The PDK used here is IHP SG13G2 with a modified .lib file: the timing, capacitance and power values were changed, while the .lef, .gds and wire RC files are unchanged. All results below are for the modified .lib, and differ from what the original PDK gives.

===== src/rtl/firebird7_in_gate1_tessent_secure_select_reg.sv =====
// Key-protected IJTAG select TDR for the gate1 secure scan mux; mux_select/locked_out update 1 tck after ue.
// Lockout counter and LOCKOUT state are built only when FIREBIRD7_SECURE_SELECT_LOCKOUT_EN is defined.
module firebird7_in_gate1_tessent_secure_select_reg #(
  parameter int                   KEY_WIDTH    = 16,
  parameter logic [KEY_WIDTH-1:0] KEY_VALUE    = 16'hA5C3,
  parameter int                   MAX_ATTEMPTS = 3
) (
  input  logic ijtag_tck,
  input  logic ijtag_reset,
  input  logic ijtag_sel,
  input  logic ijtag_ce,
  input  logic ijtag_se,
  input  logic ijtag_ue,
  input  logic ijtag_si,
  output logic ijtag_so,
  output logic mux_select,
  output logic locked_out
);

  typedef enum logic [1:0] {
    ST_LOCKED   = 2'd0,
    ST_UNLOCKED = 2'd1,
    ST_LOCKOUT  = 2'd2
  } state_e;

  state_e             state_q, state_d;
  logic [KEY_WIDTH:0] shift_reg_q, shift_reg_d;
  logic               mux_select_q, mux_select_d;
  logic [3:0]         attempts;
  logic               locked_out_s;
  logic [6:0]         status;
  logic [KEY_WIDTH+7:0] status_ext;
  logic               key_match;

`ifdef FIREBIRD7_SECURE_SELECT_LOCKOUT_EN
  logic [3:0] attempts_q, attempts_d;
  logic       locked_out_q, locked_out_d;
  logic       last_attempt;

  assign attempts     = attempts_q;
  assign locked_out_s = locked_out_q;
  assign last_attempt = (({1'b0, attempts_q} + 5'd1) == 5'(MAX_ATTEMPTS));
`else
  assign attempts     = 4'd0;
  assign locked_out_s = 1'b0;
`endif

  // Status is zero-extended into the scan segment; the key is never read back.
  assign status     = {attempts, locked_out_s, (state_q == ST_UNLOCKED), mux_select_q};
  assign status_ext = {{(KEY_WIDTH+1){1'b0}}, status};
  assign key_match  = (shift_reg_q[KEY_WIDTH:1] == KEY_VALUE);

  always_comb begin
    shift_reg_d = shift_reg_q;
    if (ijtag_sel && ijtag_ce) begin
      shift_reg_d = status_ext[KEY_WIDTH:0];
    end else if (ijtag_sel && ijtag_se) begin
      shift_reg_d = {ijtag_si, shift_reg_q[KEY_WIDTH:1]};
    end
  end

  always_comb begin
    state_d      = state_q;
    mux_select_d = mux_select_q;
`ifdef FIREBIRD7_SECURE_SELECT_LOCKOUT_EN
    attempts_d   = attempts_q;
    locked_out_d = locked_out_q;
`endif
    if (ijtag_sel && ijtag_ue) begin
      case (state_q)
        ST_LOCKED, ST_UNLOCKED: begin
          // A matching key wins even on the final permitted attempt.
          if (key_match) begin
            state_d      = ST_UNLOCKED;
            mux_select_d = shift_reg_q[0];
`ifdef FIREBIRD7_SECURE_SELECT_LOCKOUT_EN
            attempts_d   = 4'd0;
`endif
          end else begin
            state_d      = ST_LOCKED;
            mux_select_d = 1'b0;
`ifdef FIREBIRD7_SECURE_SELECT_LOCKOUT_EN
            if (attempts_q < 4'(MAX_ATTEMPTS)) begin
              attempts_d = attempts_q + 4'd1;
            end
            if (last_attempt) begin
              state_d      = ST_LOCKOUT;
              locked_out_d = 1'b1;
            end
`endif
          end
        end
        ST_LOCKOUT: begin
          mux_select_d = 1'b0;
        end
        default: begin
          state_d      = ST_LOCKED;
          mux_select_d = 1'b0;
        end
      endcase
    end
  end

  always_ff @(posedge ijtag_tck or negedge ijtag_reset) begin
    if (!ijtag_reset) begin
      state_q      <= ST_LOCKED;
      shift_reg_q  <= '0;
      mux_select_q <= 1'b0;
    end else begin
      state_q      <= state_d;
      shift_reg_q  <= shift_reg_d;
      mux_select_q <= mux_select_d;
    end
  end

`ifdef FIREBIRD7_SECURE_SELECT_LOCKOUT_EN
  always_ff @(posedge ijtag_tck or negedge ijtag_reset) begin
    if (!ijtag_reset) begin
      attempts_q   <= 4'd0;
      locked_out_q <= 1'b0;
    end else begin
      attempts_q   <= attempts_d;
      locked_out_q <= locked_out_d;
    end
  end
`endif

  assign ijtag_so   = shift_reg_q[0];
  assign mux_select = mux_select_q;
  assign locked_out = locked_out_s;

endmodule


===== config.mk =====
export PLATFORM = ihp-sg13g2
export DESIGN_NAME = firebird7_in_gate1_tessent_secure_select_reg
export DESIGN_NICKNAME = d
export VERILOG_FILES = /design/src/rtl/firebird7_in_gate1_tessent_secure_select_reg.sv
export SDC_FILE = /design/constraint.sdc
export NUM_CORES = 1
export LEC_CHECK = 0
export ABC_AREA = 1
export CORE_AREA = 24 24 87 90
export DETAILED_ROUTE_END_ITERATION = 10
export DIE_AREA = 0 0 111 114
export DONT_BUFFER_PORTS = 1
export LIB_FILES = /design/modified/sg13g2_stdcell_typ_1p20V_25C.lib
export PLACE_DENSITY = 0.7
export RECOVER_POWER = 25
export SLEW_MARGIN = 30
export SYNTH_ARGS = -nofsm -noshare
export SYNTH_HDL_FRONTEND = slang
export SYNTH_SLANG_ARGS = --single-unit

===== constraint.sdc =====
create_clock -name ijtag_tck -period 1.5 [get_ports ijtag_tck]
set_input_delay 0.225 -clock ijtag_tck [delete_from_list [all_inputs] [get_ports ijtag_tck]]
set_output_delay 0.225 -clock ijtag_tck [all_outputs]
set_load 0.005 [all_outputs]

===== ihp-sg13g2_excerpts/config.mk =====
# From ihp-sg13g2/config.mk (excerpt)
# A value set with ?= is a default, which the design's own settings replace.
export DONT_USE_CELLS += \
sg13g2_lgcp_1 \
sg13g2_sighold \
sg13g2_slgcp_1 \
sg13g2_dfrbp_2
export IO_PLACER_V ?= Metal2
export IO_PLACER_H ?= Metal3
export CORE_MARGIN ?= 17.5
export PLACE_DENSITY ?= 0.65
export MIN_ROUTING_LAYER    ?= Metal2
export MAX_ROUTING_LAYER    ?= Metal5

===== ihp-sg13g2_excerpts/tech.lef =====
# From ihp-sg13g2/lef/sg13g2_tech.lef (excerpt)
LAYER Metal1
  TYPE ROUTING ;
  DIRECTION HORIZONTAL ;
  PITCH 0.42 ;
  WIDTH 0.16 ;
END Metal1
LAYER Metal2
  TYPE ROUTING ;
  DIRECTION VERTICAL ;
  PITCH 0.48 ;
  WIDTH 0.20 ;
END Metal2
LAYER Metal3
  TYPE ROUTING ;
  DIRECTION HORIZONTAL ;
  PITCH 0.42 ;
  WIDTH 0.20 ;
END Metal3
LAYER Metal4
  TYPE ROUTING ;
  DIRECTION VERTICAL ;
  PITCH 0.48 ;
  WIDTH 0.20 ;
END Metal4
LAYER Metal5
  TYPE ROUTING ;
  DIRECTION HORIZONTAL ;
  PITCH 0.42 ;
  WIDTH 0.20 ;
END Metal5
# From ihp-sg13g2/lef/sg13g2_stdcell.lef (excerpt)
SITE CoreSite
  CLASS CORE ;
  SIZE 0.48 BY 3.78 ;
END CoreSite

===== ihp-sg13g2_excerpts/setRC.tcl =====
# From ihp-sg13g2/setRC.tcl (excerpt)
# Resistance in kohm and capacitance in pF, per um of wire. Final timing uses extracted values instead.
set_layer_rc -layer Metal2 -resistance 2.53519E-03 -capacitance 1.69121E-04
set_layer_rc -layer Metal3 -resistance 1.54329E-03 -capacitance 1.82832E-04
set_layer_rc -layer Metal4 -resistance 6.31424E-04 -capacitance 1.66454E-04
set_layer_rc -layer Metal5 -resistance 6.84051E-04 -capacitance 8.57431E-05
set_wire_rc -signal -resistance 2.07259E-03 -capacitance 1.73072E-04
set_wire_rc -clock -resistance 2.48603E-03 -capacitance 1.44812E-04

===== ihp-sg13g2_excerpts/modified/cells.lib =====
/* modified .lib: these are not the original PDK's values */
/* An excerpt, not the whole library; the values are the modified ones that the flow read. Cells:
   for some kinds of gate, the type with the most instances after synthesis of run 1. It also covers
   part of the worst setup path after layout of run 1. Delay tables are given for some arcs of that
   path, cut to the rows and columns near its slews and loads. The other tables are samples, cut to
   their first index points. Other cells, attributes and tables are omitted. */
/* /design/modified/sg13g2_stdcell_typ_1p20V_25C.lib (modified) */
library (sg13g2_stdcell_typ_1p20V_25C) {
  delay_model : table_lookup;
  capacitive_load_unit (1,pf);
  leakage_power_unit : "1pW";
  time_unit : "1ns";
  voltage_unit : "1V";
  nom_voltage : 1.2;
  power_lut_template (POWER_7x7ds1) {
    variable_1 : input_transition_time;
    variable_2 : total_output_net_capacitance;
  }
  lu_table_template (TIMING_DELAY_7x7ds1) {
    variable_1 : input_net_transition;
    variable_2 : total_output_net_capacitance;
  }
  power_lut_template (passive_POWER_7x1ds1) {
    variable_1 : input_transition_time;
  }
  cell (sg13g2_a21oi_1) {
    area : 9.072;
    cell_leakage_power : 89.2921;
    pin (Y) {
      direction : "output";
      function : "!((A1*A2)+B1)";
      timing () {
        related_pin : "A1";
        timing_sense : negative_unate;
        timing_type : combinational;
        cell_rise (TIMING_DELAY_7x7ds1) {
          index_1 ("0.0186, 0.0966");
          index_2 ("0.001, 0.0234, 0.039");
          values ( \
            "0.0445647, 0.169768, 0.255299", \
            "0.0690154, 0.200604, 0.286538" \
          );
        }
      }
    }
    pin (A1) {
      direction : "input";
      capacitance : 0.00256183;
    }
    pin (A2) {
      direction : "input";
      capacitance : 0.00259207;
    }
    pin (B1) {
      direction : "input";
      capacitance : 0.00244655;
    }
  }
  cell (sg13g2_buf_2) {
    area : 9.072;
    cell_leakage_power : 212.408;
    pin (X) {
      direction : "output";
      function : "A";
      timing () {
        related_pin : "A";
        timing_sense : positive_unate;
        timing_type : combinational;
        cell_rise (TIMING_DELAY_7x7ds1) {
          index_1 ("0.0186, 0.0966");
          index_2 ("0.001, 0.0468");
          values ( \
            "0.0543863, 0.122416", \
            "0.0907031, 0.159781" \
          );
        }
      }
    }
    pin (A) {
      direction : "input";
      capacitance : 0.00264545;
    }
  }
  cell (sg13g2_dfrbpq_1) {
    area : 48.9888;
    cell_leakage_power : 398.202;
    pin (Q) {
      direction : "output";
      function : "IQ";
      timing () {
        related_pin : "CLK";
        timing_sense : non_unate;
        timing_type : rising_edge;
        cell_fall (TIMING_DELAY_7x7ds1) {
          index_1 ("0.0186, 0.0966, 0.174");
          index_2 ("0.001, 0.0234");
          values ( \
            "0.194399, 0.263489", \
            "0.241786, 0.311035", \
            "0.273643, 0.342855" \
          );
        }
      }
    }
    pin (CLK) {
      direction : "input";
      capacitance : 0.00235423;
      internal_power () {
        rise_power (passive_POWER_7x1ds1) {
          index_1 ("0.0186, 0.0966");
          values ( \
            "0.0165702, 0.0159907" \
          );
        }
      }
    }
    pin (D) {
      direction : "input";
      capacitance : 0.00120668;
    }
    pin (RESET_B) {
      direction : "input";
      capacitance : 0.00432366;
    }
    ff (IQ,IQN) {
      clear : "RESET_B'";
      clocked_on : "CLK";
      next_state : "D";
    }
  }
  cell (sg13g2_inv_1) {
    area : 5.4432;
    cell_leakage_power : 69.3035;
    pin (Y) {
      direction : "output";
      function : "!(A)";
      timing () {
        related_pin : "A";
        timing_sense : negative_unate;
        timing_type : combinational;
        cell_rise (TIMING_DELAY_7x7ds1) {
          index_1 ("0.0186, 0.0966, 0.174");
          index_2 ("0.001, 0.0234, 0.039");
          values ( \
            "0.0267341, 0.110366, 0.166578", \
            "0.0517834, 0.165593, 0.224045", \
            "0.0642971, 0.209339, 0.274608" \
          );
        }
      }
    }
    pin (A) {
      direction : "input";
      capacitance : 0.00301082;
    }
  }
  cell (sg13g2_nand2_1) {
    area : 7.2576;
    cell_leakage_power : 74.746;
    pin (Y) {
      direction : "output";
      function : "!(A*B)";
      timing () {
        related_pin : "A";
        timing_sense : negative_unate;
        timing_type : combinational;
        cell_rise (TIMING_DELAY_7x7ds1) {
          index_1 ("0.0186, 0.0966, 0.174");
          index_2 ("0.001, 0.0234");
          values ( \
            "0.0215821, 0.0825173", \
            "0.0415203, 0.123037", \
            "0.0514703, 0.155143" \
          );
        }
        cell_fall (TIMING_DELAY_7x7ds1) {
          index_1 ("0.0186, 0.0966");
          index_2 ("0.001, 0.0234");
          values ( \
            "0.0286418, 0.117935", \
            "0.0502846, 0.157319" \
          );
        }
      }
      internal_power () {
        related_pin : "B";
        rise_power (POWER_7x7ds1) {
          index_1 ("0.0186, 0.0966, 0.174");
          index_2 ("0.001, 0.0234, 0.039");
          values ( \
            "0.00159206, 0.00171248, 0.00169234", \
            "0.00146756, 0.00160138, 0.00160562", \
            "0.00156251, 0.00155105, 0.00158133" \
          );
        }
      }
    }
    pin (A) {
      direction : "input";
      capacitance : 0.00225103;
    }
    pin (B) {
      direction : "input";
      capacitance : 0.00232293;
    }
  }
  cell (sg13g2_nand3_1) {
    area : 9.072;
    pin (Y) {
      direction : "output";
      function : "!(A*B*C)";
      timing () {
        related_pin : "A";
        timing_sense : negative_unate;
        timing_type : combinational;
        cell_fall (TIMING_DELAY_7x7ds1) {
          index_1 ("0.0186, 0.0966");
          index_2 ("0.001, 0.0234, 0.039");
          values ( \
            "0.0417331, 0.171231, 0.259641", \
            "0.0659496, 0.206227, 0.29514" \
          );
        }
      }
    }
    pin (A) {
      direction : "input";
      capacitance : 0.00224622;
    }
    pin (B) {
      direction : "input";
      capacitance : 0.0023474;
    }
    pin (C) {
      direction : "input";
      capacitance : 0.00232375;
    }
  }
  cell (sg13g2_nor2_1) {
    area : 7.2576;
    cell_leakage_power : 117.751;
    pin (Y) {
      direction : "output";
      function : "!(A+B)";
      timing () {
        related_pin : "B";
        timing_sense : negative_unate;
        timing_type : combinational;
        cell_rise (TIMING_DELAY_7x7ds1) {
          index_1 ("0.0186, 0.0966");
          index_2 ("0.001, 0.0234");
          values ( \
            "0.0297727, 0.141023", \
            "0.0489874, 0.170678" \
          );
        }
      }
    }
    pin (A) {
      direction : "input";
      capacitance : 0.00243254;
    }
    pin (B) {
      direction : "input";
      capacitance : 0.00233525;
    }
  }
  cell (sg13g2_nor2b_1) {
    area : 9.072;
    pin (Y) {
      direction : "output";
      function : "!(A+!B_N)";
      timing () {
        related_pin : "A";
        timing_sense : negative_unate;
        timing_type : combinational;
        cell_rise (TIMING_DELAY_7x7ds1) {
          index_1 ("0.0186, 0.0966, 0.174");
          index_2 ("0.001, 0.0234");
          values ( \
            "0.0296705, 0.141194", \
            "0.0489334, 0.170822", \
            "0.0593177, 0.198914" \
          );
        }
      }
    }
    pin (A) {
      direction : "input";
      capacitance : 0.00233878;
    }
    pin (B_N) {
      direction : "input";
      capacitance : 0.00181274;
    }
  }
  cell (sg13g2_o21ai_1) {
    area : 9.072;
    cell_leakage_power : 121.574;
    pin (Y) {
      direction : "output";
      function : "!((A1+A2)*B1)";
      timing () {
        related_pin : "A1";
        timing_sense : negative_unate;
        timing_type : combinational;
        cell_rise (TIMING_DELAY_7x7ds1) {
          index_1 ("0.0186, 0.0966, 0.174");
          index_2 ("0.001, 0.0234");
          values ( \
            "0.0802098, 0.268352", \
            "0.114418, 0.307238", \
            "0.136661, 0.340518" \
          );
        }
      }
      internal_power () {
        related_pin : "B1";
        rise_power (POWER_7x7ds1) {
          index_1 ("0.0186, 0.0966, 0.174");
          index_2 ("0.001, 0.0234, 0.039");
          values ( \
            "0.00148448, 0.00193465, 0.00192797", \
            "0.00135005, 0.00172776, 0.00176192", \
            "0.00148002, 0.00160096, 0.00172048" \
          );
        }
      }
    }
    pin (A1) {
      direction : "input";
      capacitance : 0.00306811;
    }
    pin (A2) {
      direction : "input";
      capacitance : 0.00303995;
    }
    pin (B1) {
      direction : "input";
      capacitance : 0.00292076;
    }
  }
  cell (sg13g2_tielo) {
    area : 7.2576;
    cell_leakage_power : 43.9645;
    pin (L_LO) {
      direction : "output";
      function : "0";
    }
  }
}

The following results are with the modified .lib, not the original.
-- Word level (Yosys, flattened, before mapping)
Cells that the tools add are included.
Widths: inputs -> output; s select.
- register bits: 20
- input port bits: 7
- output and inout port bits: 3
- word-level logic and storage cells: 20
- equal/unequal tests: 3
- mux-type cells: 6
- bitwise logic cells: 1
- reduce and logical (&&, ||, !) cells: 7
- operator list (kind ; count):
    $mux 17 ; 2
    $eq 16x16->1 const B ; 1
    $pmux 2 s2 ; 1
    $logic_and 1x1->1 ; 3
    $mux 1 ; 3
    $eq 2x1->1 const B ; 1
    $eq 2x2->1 const B ; 1
    $logic_not 2->1 ; 1
    $reduce_and 2->1 ; 1
    $reduce_bool 2->1 ; 1
    $reduce_or 2->1 ; 1
    $not 1->1 ; 1

-- Longest topological paths before layout
Gate-level depths: netlist of run 1.
- depth in word-level cells: 3
- mapped depth: 7
- mapped depth without buffers: 7

-- Worst setup path before layout of run 1
OpenSTA, ideal clock, no wires.
- path kind: in2reg
- from: input port ijtag_se
- to: register shift_reg_q[11]
- library setup time: 0.164 ns
- arrival: 0.528 ns
- data required time: 1.336 ns
- setup slack: 0.808 ns
- cell stages on the path: 5
- cell sequence: nand2_2 nand2_2 inv_4 nand2_2 o21ai_1
- longest elaborated chain between the ends: 2
- ends and longest elaborated chain (item ; RTL line ; text):
    start: declaration ; 12 ; input logic ijtag_se,
    $logic_and 1x1->1 ; 57 ; end else if (ijtag_sel && ijtag_se) begin
    $reduce_bool 2->1 (no source line) ; -- ;
    end signal: assignment ; 111 ; shift_reg_q <= shift_reg_d;
    end: declaration ; 27 ; logic [KEY_WIDTH:0] shift_reg_q, shift_reg_d;
No other way between the ends.
A chain may end at the register's enable or synchronous reset.

-- Worst setup path after layout of run 1
- from: register shift_reg_q[4]
- to: register mux_select_q, in the netlist mux_select
- longest elaborated chain between the ends: 3
- ends and longest elaborated chain (item ; RTL line ; text):
    $eq 16x16->1 ; 51 ; assign key_match = (shift_reg_q[KEY_WIDTH:1] == KEY_VALUE);
    $mux 1 ; 73 ; if (key_match) begin
    $mux 1 ; 70 ; case (state_q)
    end signal: assignment ; 112 ; mux_select_q <= mux_select_d;
    end: declaration ; 28 ; logic mux_select_q, mux_select_d;
No other way between the ends.

-- Use of the excerpt's cells after synthesis of run 1
- cells by type (cell type ; count ; area (um2)):
    nand2_1 ; 24 ; 174.2
    dfrbpq_1 ; 19 ; 930.8
    o21ai_1 ; 13 ; 117.9
    inv_1 ; 9 ; 49.0
    a21oi_1 ; 8 ; 72.6
    nor2_1 ; 7 ; 50.8
    nor2b_1 ; 4 ; 36.3
    buf_2 ; 2 ; 18.1
    nand3_1 ; 1 ; 9.1
    tielo ; 1 ; 7.3
    other types (5) ; 13 ; 137.9
    total ; 101 ; 1603.9

-- Worst setup path after layout of run 1, arc by arc
With extracted wires. A load is pins plus wire; the timer also models wire resistance, so a delay can differ from the table's value at that load.
- path kind: reg2reg
- clock arrival at the launching flip-flop: 0.1732 ns
- arc by arc (cell type ; arc ; transitions ; input wire delay (ns) ; input transition (ns) ; load (pF) ; cell delay (ns)):
    dfrbpq_1 ; CLK->Q ; rise->fall ; 0.0000 ; 0.0491 ; 0.0150 ; 0.2560
    inv_1 ; A->Y ; fall->rise ; 0.0001 ; 0.0681 ; 0.0028 ; 0.0509
    nand2_1 ; A->Y ; rise->fall ; 0.0000 ; 0.0383 ; 0.0038 ; 0.0457
    nor2_1 ; B->Y ; fall->rise ; 0.0000 ; 0.0372 ; 0.0046 ; 0.0527
    nand2_1 ; A->Y ; rise->fall ; 0.0000 ; 0.0494 ; 0.0026 ; 0.0442
    nor2b_1 ; A->Y ; fall->rise ; 0.0000 ; 0.0313 ; 0.0067 ; 0.0617
    nand3_1 ; A->Y ; rise->fall ; 0.0001 ; 0.0615 ; 0.0028 ; 0.0656
    nand2_1 ; A->Y ; fall->rise ; 0.0000 ; 0.0564 ; 0.0021 ; 0.0346
- arrival: 0.7850 ns
- data required time: 1.5301 ns
- setup slack: 0.7451 ns

The following results are with the modified .lib, not the original.
==> summary.txt, run 1 <==
Timing
  • Period utilization: 50.3%
  • Max Clk Rate: 1.32 GHz
  • Clk_skew: 0.00343 ns
  • Fin. Hold Viols: 0
  • Slew Limit Fails: 0
  • Slew @ Worst Pin: 0.160 ns
  • Slew HR: 93.6%
  • Min Tclk post-route: 0.755 ns
  • Worst hold margin: 0.170 ns
  • RSZ-0062 raised after global routing: no
  • Setup TNS: 0 ns
  • Max-fanout violation count: 0
  • Final setup vio count: 0

Yosys
  • Sequential area share after synthesis: 58.0%
  • Area share of the largest cell type after synthesis: a little under 60%
  • Mapped Area: around 1600 um2
  • Avg Cell Area, Syn: 15.9 um2
  • Area leader, netlist: dfrbpq_1
  • Seq cells post-synth: 19
  • Synthesized instance count: 101
  • Synth cell types: 15
  • Synth Net Count: about 110
  • YS warnings: 1
  • Synth area leaders: dfrbpq_1, nand2_1, o21ai_1

Clocking
  • CTS buffer count: 5
  • Setup Fix Bufs, Post-CTS: 0
  • CTS tree: done
  • Number of H-tree levels: 2
  • Clock buffer depth: 2
  • Post-CTS sizing: 0
  • Clock sinks: 19
  • Worst-Skew Late Latency: 0.17 ns
  • Hold-fix buffers, CTS: 0
  • Clk slew on worst S/H paths: ~0.05 ns
  • Clk root buf: buf_2

Worst setup path
  • CP Class: reg2reg
  • Worst path max stage delay: 0.26 ns
  • Crit path max fanout: 3
  • CP delay by family, top: simple AND/OR/NAND/NOR gates
  • Most numerous cell on the critical path: nand2_1
  • Worst Path Buf+Inv: 1
  • Cell Chain, Critical Path: inv_1 > nand2_1 > nor2_1 > nand2_1 > nor2b_1 > nand3_1 > nand2_1
  • Critical path arrival: 0.79 ns
  • CP required: 1.53 ns
  • Slowest cell on crit path: dfrbpq_1
  • Type of origin of the critical path: register
  • Worst setup EP type: register

Pwr
  • Peak VDD IR: 4660 uV
  • Pwr dens: 787 nW/um2
  • P_leak: 109 nW
  • Total power: 1.31 mW

Outcome
  • Status: finished, final reports clean

Cells and area
  • Area of the multi-input gates: 581 um2
  • Share of cells above drive strength 1: 15.7%
  • ANT cells: 0
  • Area Overhead vs Synth: 3.62%
  • FF/Latch Area: 931 um2
  • Fill count: 231
  • Post-layout nets: 116

GRT
  • Vias in the first global route: 657
  • Largest net degree at the start of global routing: 20
  • First-pass GRT wire length: around 4000 um
  • GR Util All Layers: 2.91%
  • Overflow left after global routing: 0
  • Initial antenna violation count: 0

Die
  • Initial Utilization: 42.2%
  • Die Y: 114 um
  • Die width: 111 um
  • Tap cells: 0
  • Die area: 12700 um2
  • Core Area: 3800 um2
  • I/O Pins: 10
  • FP Rows: 16

Routing
  • DRC: 0
  • Drt first pass iters: 4
  • Post-detailed-route count of antenna-violating nets: 0
  • Vias: 649
  • Via/cell ratio: 6.01
  • DRT Wirelength: 2370 um
  • Routed len/inst: 22.0 um
  • DR iter-0 viols: 28

Placed design
  • Placer congestion estimate: 0.491
  • DP Wirelength: 1840 um
  • I/O Buffers: 0

Flow run
  • Max-cap violation count: 0

Min path
  • Worst Hold Class: in2async
## Yosys cell counts (all sizes together)
master,n
nand2,33
dfrbpq,19
o21ai,13
inv,10
a21oi,8
nor2,8
nor2b,4
buf,3
a22oi,1
nand3,1
tielo,1
## metrics by stage
step           instance area [um2]  utilization [%]  instances  worst slack, ns
2_1_floorplan                 1600                -        101            0.808
3_3_place_gp                  1610             42.3        102            0.659
3_5_place_dp                  1610             42.3        102            0.618
4_1_cts                       1660             43.7        108            0.738
5_1_grt                       1660             43.7        108            0.654
6_report                      1660             43.7        108            0.745
## worst reg2reg max path, stage by stage (launching register included)
cell      delay, ns
dfrbpq_1       0.26
inv_1          0.05
nand2_1        0.05
nor2_1         0.05
nand2_1        0.04
nor2b_1        0.06
nand3_1        0.07
nand2_1        0.03
## flip-flops by register name, summed over array words and instances (netlist names)
signal / flops
mux_select: 1
shift_reg_q: 17
state_q: 1
## power breakdown
part	total (mW)	internal [mW]	switching [mW]
logic	0.0488	0.0208	0.0280
registers	1.10	1.08	0.0122
clock network	0.163	0.0723	0.0908
total	1.31	1.18	0.131
## routing by layer
metal	wire length (um)	global-route usage (%)
Metal3	1020	4.43
Metal4	86	0
Metal5	0	0
Metal2	1270	7.64
## layout make-up
class,count,share of cell area (%)
clock buffer,6,3.28
sequential,19,56.0
multi-input combinational,68,34.9
timing repair buffer,4,1.75
tie,1,0.437
inverter,10,3.60
## cell usage in the layout (no fill, tap or decap)
cell / netlist / final
a21oi_1: 8 / 8
a22oi_1: 1 / 1
buf_1: 1 / 4
buf_2: 2 / 6
dfrbpq_1: 19 / 19
inv_1: 9 / 9
inv_4: 1 / 1
nand2_1: 24 / 24
nand2_2: 9 / 9
nand3_1: 1 / 1
nor2_1: 7 / 7
nor2_2: 1 / 1
nor2b_1: 4 / 4
o21ai_1: 13 / 13
tielo: 1 / 1
## cells by family (layout without fill, tap and decap cells)
group / Yosys count / in the layout / synth area share [%]
other cells: 1 / 1 / 0.452
simple gates: 46 / 46 / 23.6
compound gates: 22 / 22 / 12.6
buf+inv: 13 / 20 / 5.32
flops: 19 / 19 / 58.0
## path summary, 6_finish.rpt
kind,cells after the start,from,slack [ns],end
max,7,shift_reg_q[4],0.75,mux_select
min,0,ijtag_reset,0.17,shift_reg_q[12]
max reg2reg,7,shift_reg_q[4],0.75,mux_select
min reg2reg,2,shift_reg_q[9],0.35,shift_reg_q[8]
max in group asynchronous,0,ijtag_reset,1.30,state_q[0]
min in group ijtag_tck,2,ijtag_si,0.17,shift_reg_q[16]
Power figures use the tool's default switching activity.
==> run 2: changes to the inputs <==
- ABC_AREA: 1 -> 0
- PLACE_DENSITY: 0.7 -> 0.73
- clock period: 1.5 -> 0.8 ns (I/O delays scaled with it)
The following results are with the modified .lib, not the original.
==> run 2 against run 1 <==
Compared with the run above: the run now ends with setup timing unresolved; clock-buffer cell count stayed put; non-clock buffer count rose by 20; utilization up 5.4 points; critical path type unchanged; highest routed layer unchanged.
==> summary.txt, run 2 <==
GRT
  • Largest net degree at the start of global routing: 21 (+5.0%)
  • Initial antenna violation count: 0 (unchanged)
  • GR Util All Layers: 3.30% (+0.39 points)
  • First-pass GRT wire length: 4530 um (+15%)
  • Overflow left after global routing: 0 (unchanged)
  • Vias in the first global route: 771 (+17%)

Pwr
  • Pint: 2.11 mW (+80%)
  • Peak VDD IR: 5420 uV (+16%)
  • Clk network pwr share: 13.5% (+1.0 points)
  • P_leak: 99.3 nW (-8.5%)
  • Combinational power share: 2.5% (-1.2 points)
  • Total power: 2.33 mW (+78%)
  • Pwr dens: 1250 nW/um2 (+59%)
  • Sw Ratio: 9.45% (-0.57 points)
  • Net Sw Power: 0.221 mW (+68%)
  • Seq pwr share: 84.1% (+0.3 points)

Routing
  • Vias: 785 (+21%)
  • Post-detailed-route count of antenna-violating nets: 0 (unchanged)
  • Max Used Layer: Metal4
  • Routed len/inst: 22.2 um (+1.3%)
  • DRC: 0 (unchanged)
  • Wire length on Metal4: 79 um (-8.1%)
  • Drt first pass iters: 4 (unchanged)
  • WL Metal2: 1290 um (+1.3%)
  • Metal3 wire len: 1350 um (+33%)
  • Via/cell ratio: 6.43 (+7.1%)
  • DR iter-0 viols: 79 (+180%)
  • DRT Wirelength: 2710 um (+14%)

Clocking
  • Hold-fix buffers, CTS: 0 (unchanged)
  • Clk root buf: buf_2
  • Clock sinks: 19 (unchanged)
  • Number of H-tree levels: 2 (unchanged)
  • Worst-Skew Late Latency: 0.18 ns (about the same)
  • Clk slew on worst S/H paths: 0.05 ns (about the same)
  • CTS tree: done
  • CTS buffer count: 5 (unchanged)
  • Clock buffer depth: 2 (unchanged)

Yosys
  • YS warnings: 1 (unchanged)
  • Area share of the largest cell type after synthesis: 54.4% (-3.6 points)
  • Sequential area share after synthesis: 54.4% (-3.6 points)
  • Mapped Area: 1710 um2 (+6.7%)
  • Synth cell types: 17 (+2)
  • Synth area leaders: dfrbpq_1, a22oi_1, o21ai_1
  • Avg Cell Area, Syn: 17.5 um2 (+9.9%)
  • Top FF cell, synth: dfrbpq_1
  • Seq cells post-synth: 19 (unchanged)
  • Most instantiated cells after synthesis: nand2_1, o21ai_1, dfrbpq_1
  • Area leader, netlist: dfrbpq_1
  • Synthesized instance count: 98 (-3.0%)
  • Synth Net Count: 105 (-2.8%)

Die
  • Initial Utilization: 45.0% (+2.8 points)
  • Die area: 12700 um2 (unchanged)
  • FP Rows: 16 (unchanged)
  • Die Y: 114 um (unchanged)
  • Core Area: 3800 um2 (unchanged)
  • Die width: 111 um (unchanged)
  • I/O Pins: 10 (unchanged)
  • Tap cells: 0 (unchanged)

Timing
  • Max Clk Rate: 1.14 GHz (-14%)
  • Slew HR: 94.6% (+1.0 points)
  • Clk_skew: 0.00607 ns (+0.00264 ns)
  • Setup TNS: -0.140 ns (-0.140 ns)
  • Min Tclk post-route: 0.876 ns (+0.121 ns)
  • Final setup vio count: 2 (+2)
  • Final WS setup: -0.0757 ns (-0.821 ns)
  • Slew @ Worst Pin: 0.134 ns (-0.0256 ns)
  • RSZ-0062 raised after global routing: yes
  • Slew Limit Fails: 0 (unchanged)
  • Fin. Hold Viols: 0 (unchanged)
  • Max-fanout violation count: 0 (unchanged)
  • Period utilization: 109% (+59 points)

Cells and area
  • Layout Utilization: 49.1% (+5.4 points)
  • Largest Register: shift_reg_q
  • Fin area: 1870 um2 (+12%)
  • Share of cells above drive strength 1: 13.1% (-2.6 points)
  • Commonest non-fill, non-tap cell in the layout: buf_1
  • Fin cells: 122 (+13%)
  • Max reg flops: 17 (unchanged)
  • Area Overhead vs Synth: 9.12%
  • Post-layout nets: 130 (+12%)
  • Most frequent cells in the layout: buf_1, nand2_1, o21ai_1, a22oi_1, dfrbpq_1
  • ANT cells: 0 (unchanged)

Placed design
  • DP Wirelength: 1980 um (+7.7%)
  • I/O Buffers: 0 (unchanged)
  • Placed cell area: 1790 um2 (+11%)
  • Placed Cells: 113 (+11%)
  • Placer congestion estimate: 0.519 (+5.6%)

Flow run
  • Max-cap violation count: 0 (unchanged)

Outcome
  • Failing checks: setup timing
  • Status: finished with violations

Worst setup path
  • CP required: 0.80 ns (-0.73 ns)
  • Worst setup EP type: register
  • Critical path arrival: 0.88 ns (+0.09 ns)
  • Crit path max fanout: 2 (-1)
  • Type of origin of the critical path: register
  • CP Class: reg2reg

Min path
  • Worst Hold Class: in2reg
[run 2: cell count changes after synthesis, moves of 4 or more]
cell and delta:
nand2_2 -9, a22oi_1 +16, nand2_1 -4, nor2_1 -7
o21ai_1 +7, a21oi_1 -8, inv_1 -6
[run 2: layout make-up]
cell class / instances / area, um2
sequential: 19 / 936
multi-input combinational: 66 / 633
tie: 1 / 7.26
inverter: 6 / 59.9
fill: 232 / 1940
timing repair buffer: 24 / 176
clock buffer: 6 / 54.4
[run 2: routing by layer]
| metal | GRT usage [%] | vias to the layer above |
|---|---|---|
| Metal4 | 0 | 0 |
| Metal5 | 0 | - |
| Metal1 | - | 411 |
| Metal3 | 5.51 | 23 |
| Metal2 | 8.02 | 351 |
[run 2: timing repair]
| action | 4_1_cts | 5_1_grt |
|---|---|---|
| resized for setup | 1 | 2 |
| hold endpoints to repair | 0 | 0 |
| pin swaps | 3 | 4 |
| setup endpoints to repair | 2 | 2 |
| setup buffers | 1 | 2 |
[run 2: through the flow]
step | hold slack [ns] | setup slack (ns)
2_1_floorplan | 0.242 | 0.0117
3_3_place_gp | 0.240 | 0.00181
3_5_place_dp | 0.239 | -0.0592
4_1_cts | 0.0412 | -0.0710
5_1_grt | 0.0210 | -0.175
6_report | 0.0352 | -0.0757
[run 2: critical path, cell delays in order, from the launching register on]
cell      delay, ns
dfrbpq_2       0.25
and4_1         0.16
nand4_1        0.15
o21ai_1        0.14
[run 2: cells by family (layout without fill, tap and decap cells)]
logic type / after synthesis / in the layout / synth area share [%]
AOI/OAI and AO/OA: 37 / 37 / 21.4
and+or+nand+nor: 29 / 29 / 15.6
DFF: 19 / 19 / 54.4
buffers and inverters: 12 / 36 / 8.17
other: 1 / 1 / 0.424
[run 2: worst paths after layout]
| kind | from | to | slack, ns | cells after the start |
|---|---|---|---|---|
| min reg2reg | shift_reg_q[1] | shift_reg_q[1] | 0.36 | 2 |
| max reg2reg | shift_reg_q[16] | state_q[0] | -0.08 | 3 |
| min | ijtag_ce | shift_reg_q[6] | 0.04 | 1 |
| max | shift_reg_q[16] | state_q[0] | -0.08 | 3 |
| max in group asynchronous | ijtag_reset | shift_reg_q[8] | 0.71 | 0 |
| min in group asynchronous | ijtag_reset | shift_reg_q[13] | 0.06 | 0 |
[run 2: power by group through the flow]
stage               combinational (mW)  sequential, mW  clock [mW]
finish                          0.0574            1.96       0.314
global route                    0.0648            1.96       0.364
CTS                             0.0575            1.96       0.324
detailed placement              0.0562            1.99           0
global placement                0.0540            1.99           0
floorplan                       0.0494            1.99           0
==> run 3: changes to the inputs <==
- CELL_PAD_IN_SITES_DETAIL_PLACEMENT: unset -> 1
- CELL_PAD_IN_SITES_GLOBAL_PLACEMENT: unset -> 1
- GPL_ROUTABILITY_DRIVEN: unset -> 0
- PLACE_DENSITY: 0.73 -> 0.84
The following results are with the modified .lib, not the original.
==> run 3 against run 2 <==
Compared with the run above: the run still ends with setup timing unresolved; global-route usage rose by 0.53 points; combinational power barely moved; worst hold slack got worse by 0.014 ns; highest routed layer unchanged.
==> summary.txt, run 3 (synthesis results as in run 2) <==
Outcome
  • Status: finished with violations
  • Failing checks: setup timing

Cells and area
  • Fin area: 1850 um2 (-0.78%)
  • Most frequent cells in the layout: buf_1, nand2_1, o21ai_1, a22oi_1, dfrbpq_1
  • Share of cells above drive strength 1: 13.3% (+0.22 points)
  • ANT cells: 0 (unchanged)
  • Fin cells: 120 (-1.6%)
  • Max reg flops: 17 (unchanged)
  • Post-layout nets: 128 (-1.5%)
  • Largest Register: shift_reg_q
  • Area Overhead vs Synth: 8.27%
  • Commonest non-fill, non-tap cell in the layout: buf_1

Routing
  • Post-detailed-route count of antenna-violating nets: 0 (unchanged)
  • Drt first pass iters: 4 (unchanged)
  • Via/cell ratio: 6.72 (+4.4%)
  • Routed len/inst: 25.9 um (+17%)
  • DRT Wirelength: 3110 um (+15%)
  • DR iter-0 viols: 52 (-34%)
  • Vias: 806 (+2.7%)
  • DRC: 0 (unchanged)

Timing
  • Setup TNS: -0.141 ns (-0.00189 ns)
  • Slew @ Worst Pin: 0.149 ns (+0.0147 ns)
  • Clk_skew: 0.00891 ns (+0.00284 ns)
  • Period utilization: 110% (+0.25 points)
  • Fin. Hold Viols: 0 (unchanged)
  • Final WS setup: -0.0778 ns (-0.00202 ns)
  • Slew Limit Fails: 0 (unchanged)
  • Max Clk Rate: 1.14 GHz (-0.23%)
  • Slew HR: 94.0% (-0.59 points)
  • Final setup vio count: 2 (unchanged)
  • RSZ-0062 raised after global routing: yes
  • Max-fanout violation count: 0 (unchanged)
  • Min Tclk post-route: 0.878 ns (+0.00202 ns)

Worst setup path
  • Cell Chain, Critical Path: and4_1 > nand4_1 > buf_1 > o21ai_1
  • R2R Path Start: shift_reg_q[8]
  • R2R Path End: state_q[0]
  • Crit path max fanout: 2 (unchanged)
  • Type of origin of the critical path: register
  • CP delay by family, top: simple AND/OR/NAND/NOR gates
  • CP Class: reg2reg
  • Worst Path Buf+Inv: 1 (+1)
  • Worst path max stage delay: 0.25 ns (about the same)
  • Slowest cell on crit path: dfrbpq_1
  • R2R cell count: 4 (+1)
  • FF-to-FF setup slack: -0.08 ns (about the same)
  • Critical path arrival: 0.91 ns (+0.03 ns)
  • Worst setup EP type: register
  • CP required: 0.83 ns (+0.03 ns)

Pwr
  • Peak VDD IR: 6180 uV (+14%)
  • P_leak: 92.1 nW (-7.3%)
  • Pwr dens: 1270 nW/um2 (+1.7%)

Die
  • Die area: 12700 um2 (unchanged)
  • Core Area: 3800 um2 (unchanged)
  • Initial Utilization: 45.0% (unchanged)
  • Die width: 111 um (unchanged)
  • Die Y: 114 um (unchanged)
  • I/O Pins: 10 (unchanged)
  • Tap cells: 0 (unchanged)
  • FP Rows: 16 (unchanged)

Min path
  • Hold Crit Endpoint: shift_reg_q[13]
  • Worst Hold Class: in2reg
  • Hold path cells: 1 (unchanged)
  • HP Start: ijtag_ce

Placed design
  • I/O Buffers: 0 (unchanged)
  • Placed Cells: 113 (unchanged)
  • Placed cell area: 1780 um2 (-0.10%)
  • Worst slack after detailed placement: -0.0975 ns (-0.0384 ns)
  • DP Wirelength: 2240 um (+13%)

Clocking
  • CTS tree: done
  • CTS buffer count: 5 (unchanged)
  • Clock sinks: 19 (unchanged)
  • Number of H-tree levels: 2 (unchanged)
  • Clock buffer depth: 2 (unchanged)
  • Clk slew on worst S/H paths: 0.06 ns (about the same)
  • Worst-Skew Late Latency: 0.19 ns (about the same)
  • Hold-fix buffers, CTS: 0 (unchanged)
  • Clk root buf: buf_2

GRT
  • Overflow left after global routing: 0 (unchanged)
  • Largest net degree at the start of global routing: 21 (unchanged)
  • First-pass GRT wire length: 5230 um (+16%)
  • GR Util All Layers: 3.84% (+0.53 points)
  • Vias in the first global route: 831 (+7.8%)
  • Initial antenna violation count: 0 (unchanged)

Flow run
  • Max-cap violation count: 0 (unchanged)
==> run 3: final cells by class <==
cell class	instances	area, um2
tie	1	7.26
multi-input combinational	66	633
fill	272	1950
timing repair buffer	22	160
inverter	6	61.7
sequential	19	936
clock buffer	6	54.4
==> run 3: timing repair <==
action,CTS,global route
endpoints found under the setup margin,2,2
setup buffers,1,0
pin swaps,3,4
gates resized for setup,3,1
==> run 3: per-stage QoR <==
step	hold slack, ns	util, %	power (mW)
after floorplan	0.242	-	2.04
after global routing	0.0128	48.7	2.40
after global placement	0.238	46.9	2.04
after CTS	0.0271	48.7	2.36
final	0.0214	48.7	2.35
after detailed placement	0.239	46.9	2.04
==> run 3: worst reg2reg max path, stage by stage, from the launching register on <==
cell and delay, ns:
dfrbpq_1 0.25, and4_1 0.17, nand4_1 0.13, buf_1 0.09, o21ai_1 0.08
==> run 3: power breakdown <==
part / total [mW] / switching, mW / internal (mW)
Clock: 0.337 / 0.201 / 0.136
Sequential: 1.96 / 0.00668 / 1.95
Combinational: 0.0572 / 0.0370 / 0.0202
==> run 3: worst max-delay path by stage <==
stage / start / endpoint / cells past startpoint
6_report: shift_reg_q[8] / state_q[0] / 4
5_1_grt: shift_reg_q[8] / mux_select / 3
4_1_cts: shift_reg_q[8] / mux_select / 3
3_5_place_dp: shift_reg_q[14] / mux_select / 4
3_3_place_gp: shift_reg_q[14] / state_q[0] / 4
2_1_floorplan: shift_reg_q[14] / mux_select / 4
==> run 3: per-layer routing <==
layer / wire length, um / vias up / track usage [%]
Metal4: 70 / 0 / 0.154
Metal2: 1560 / 383 / 9.87
Metal1: - / 407 / -
Metal3: 1480 / 16 / 5.88
Metal5: 0 / - / 0
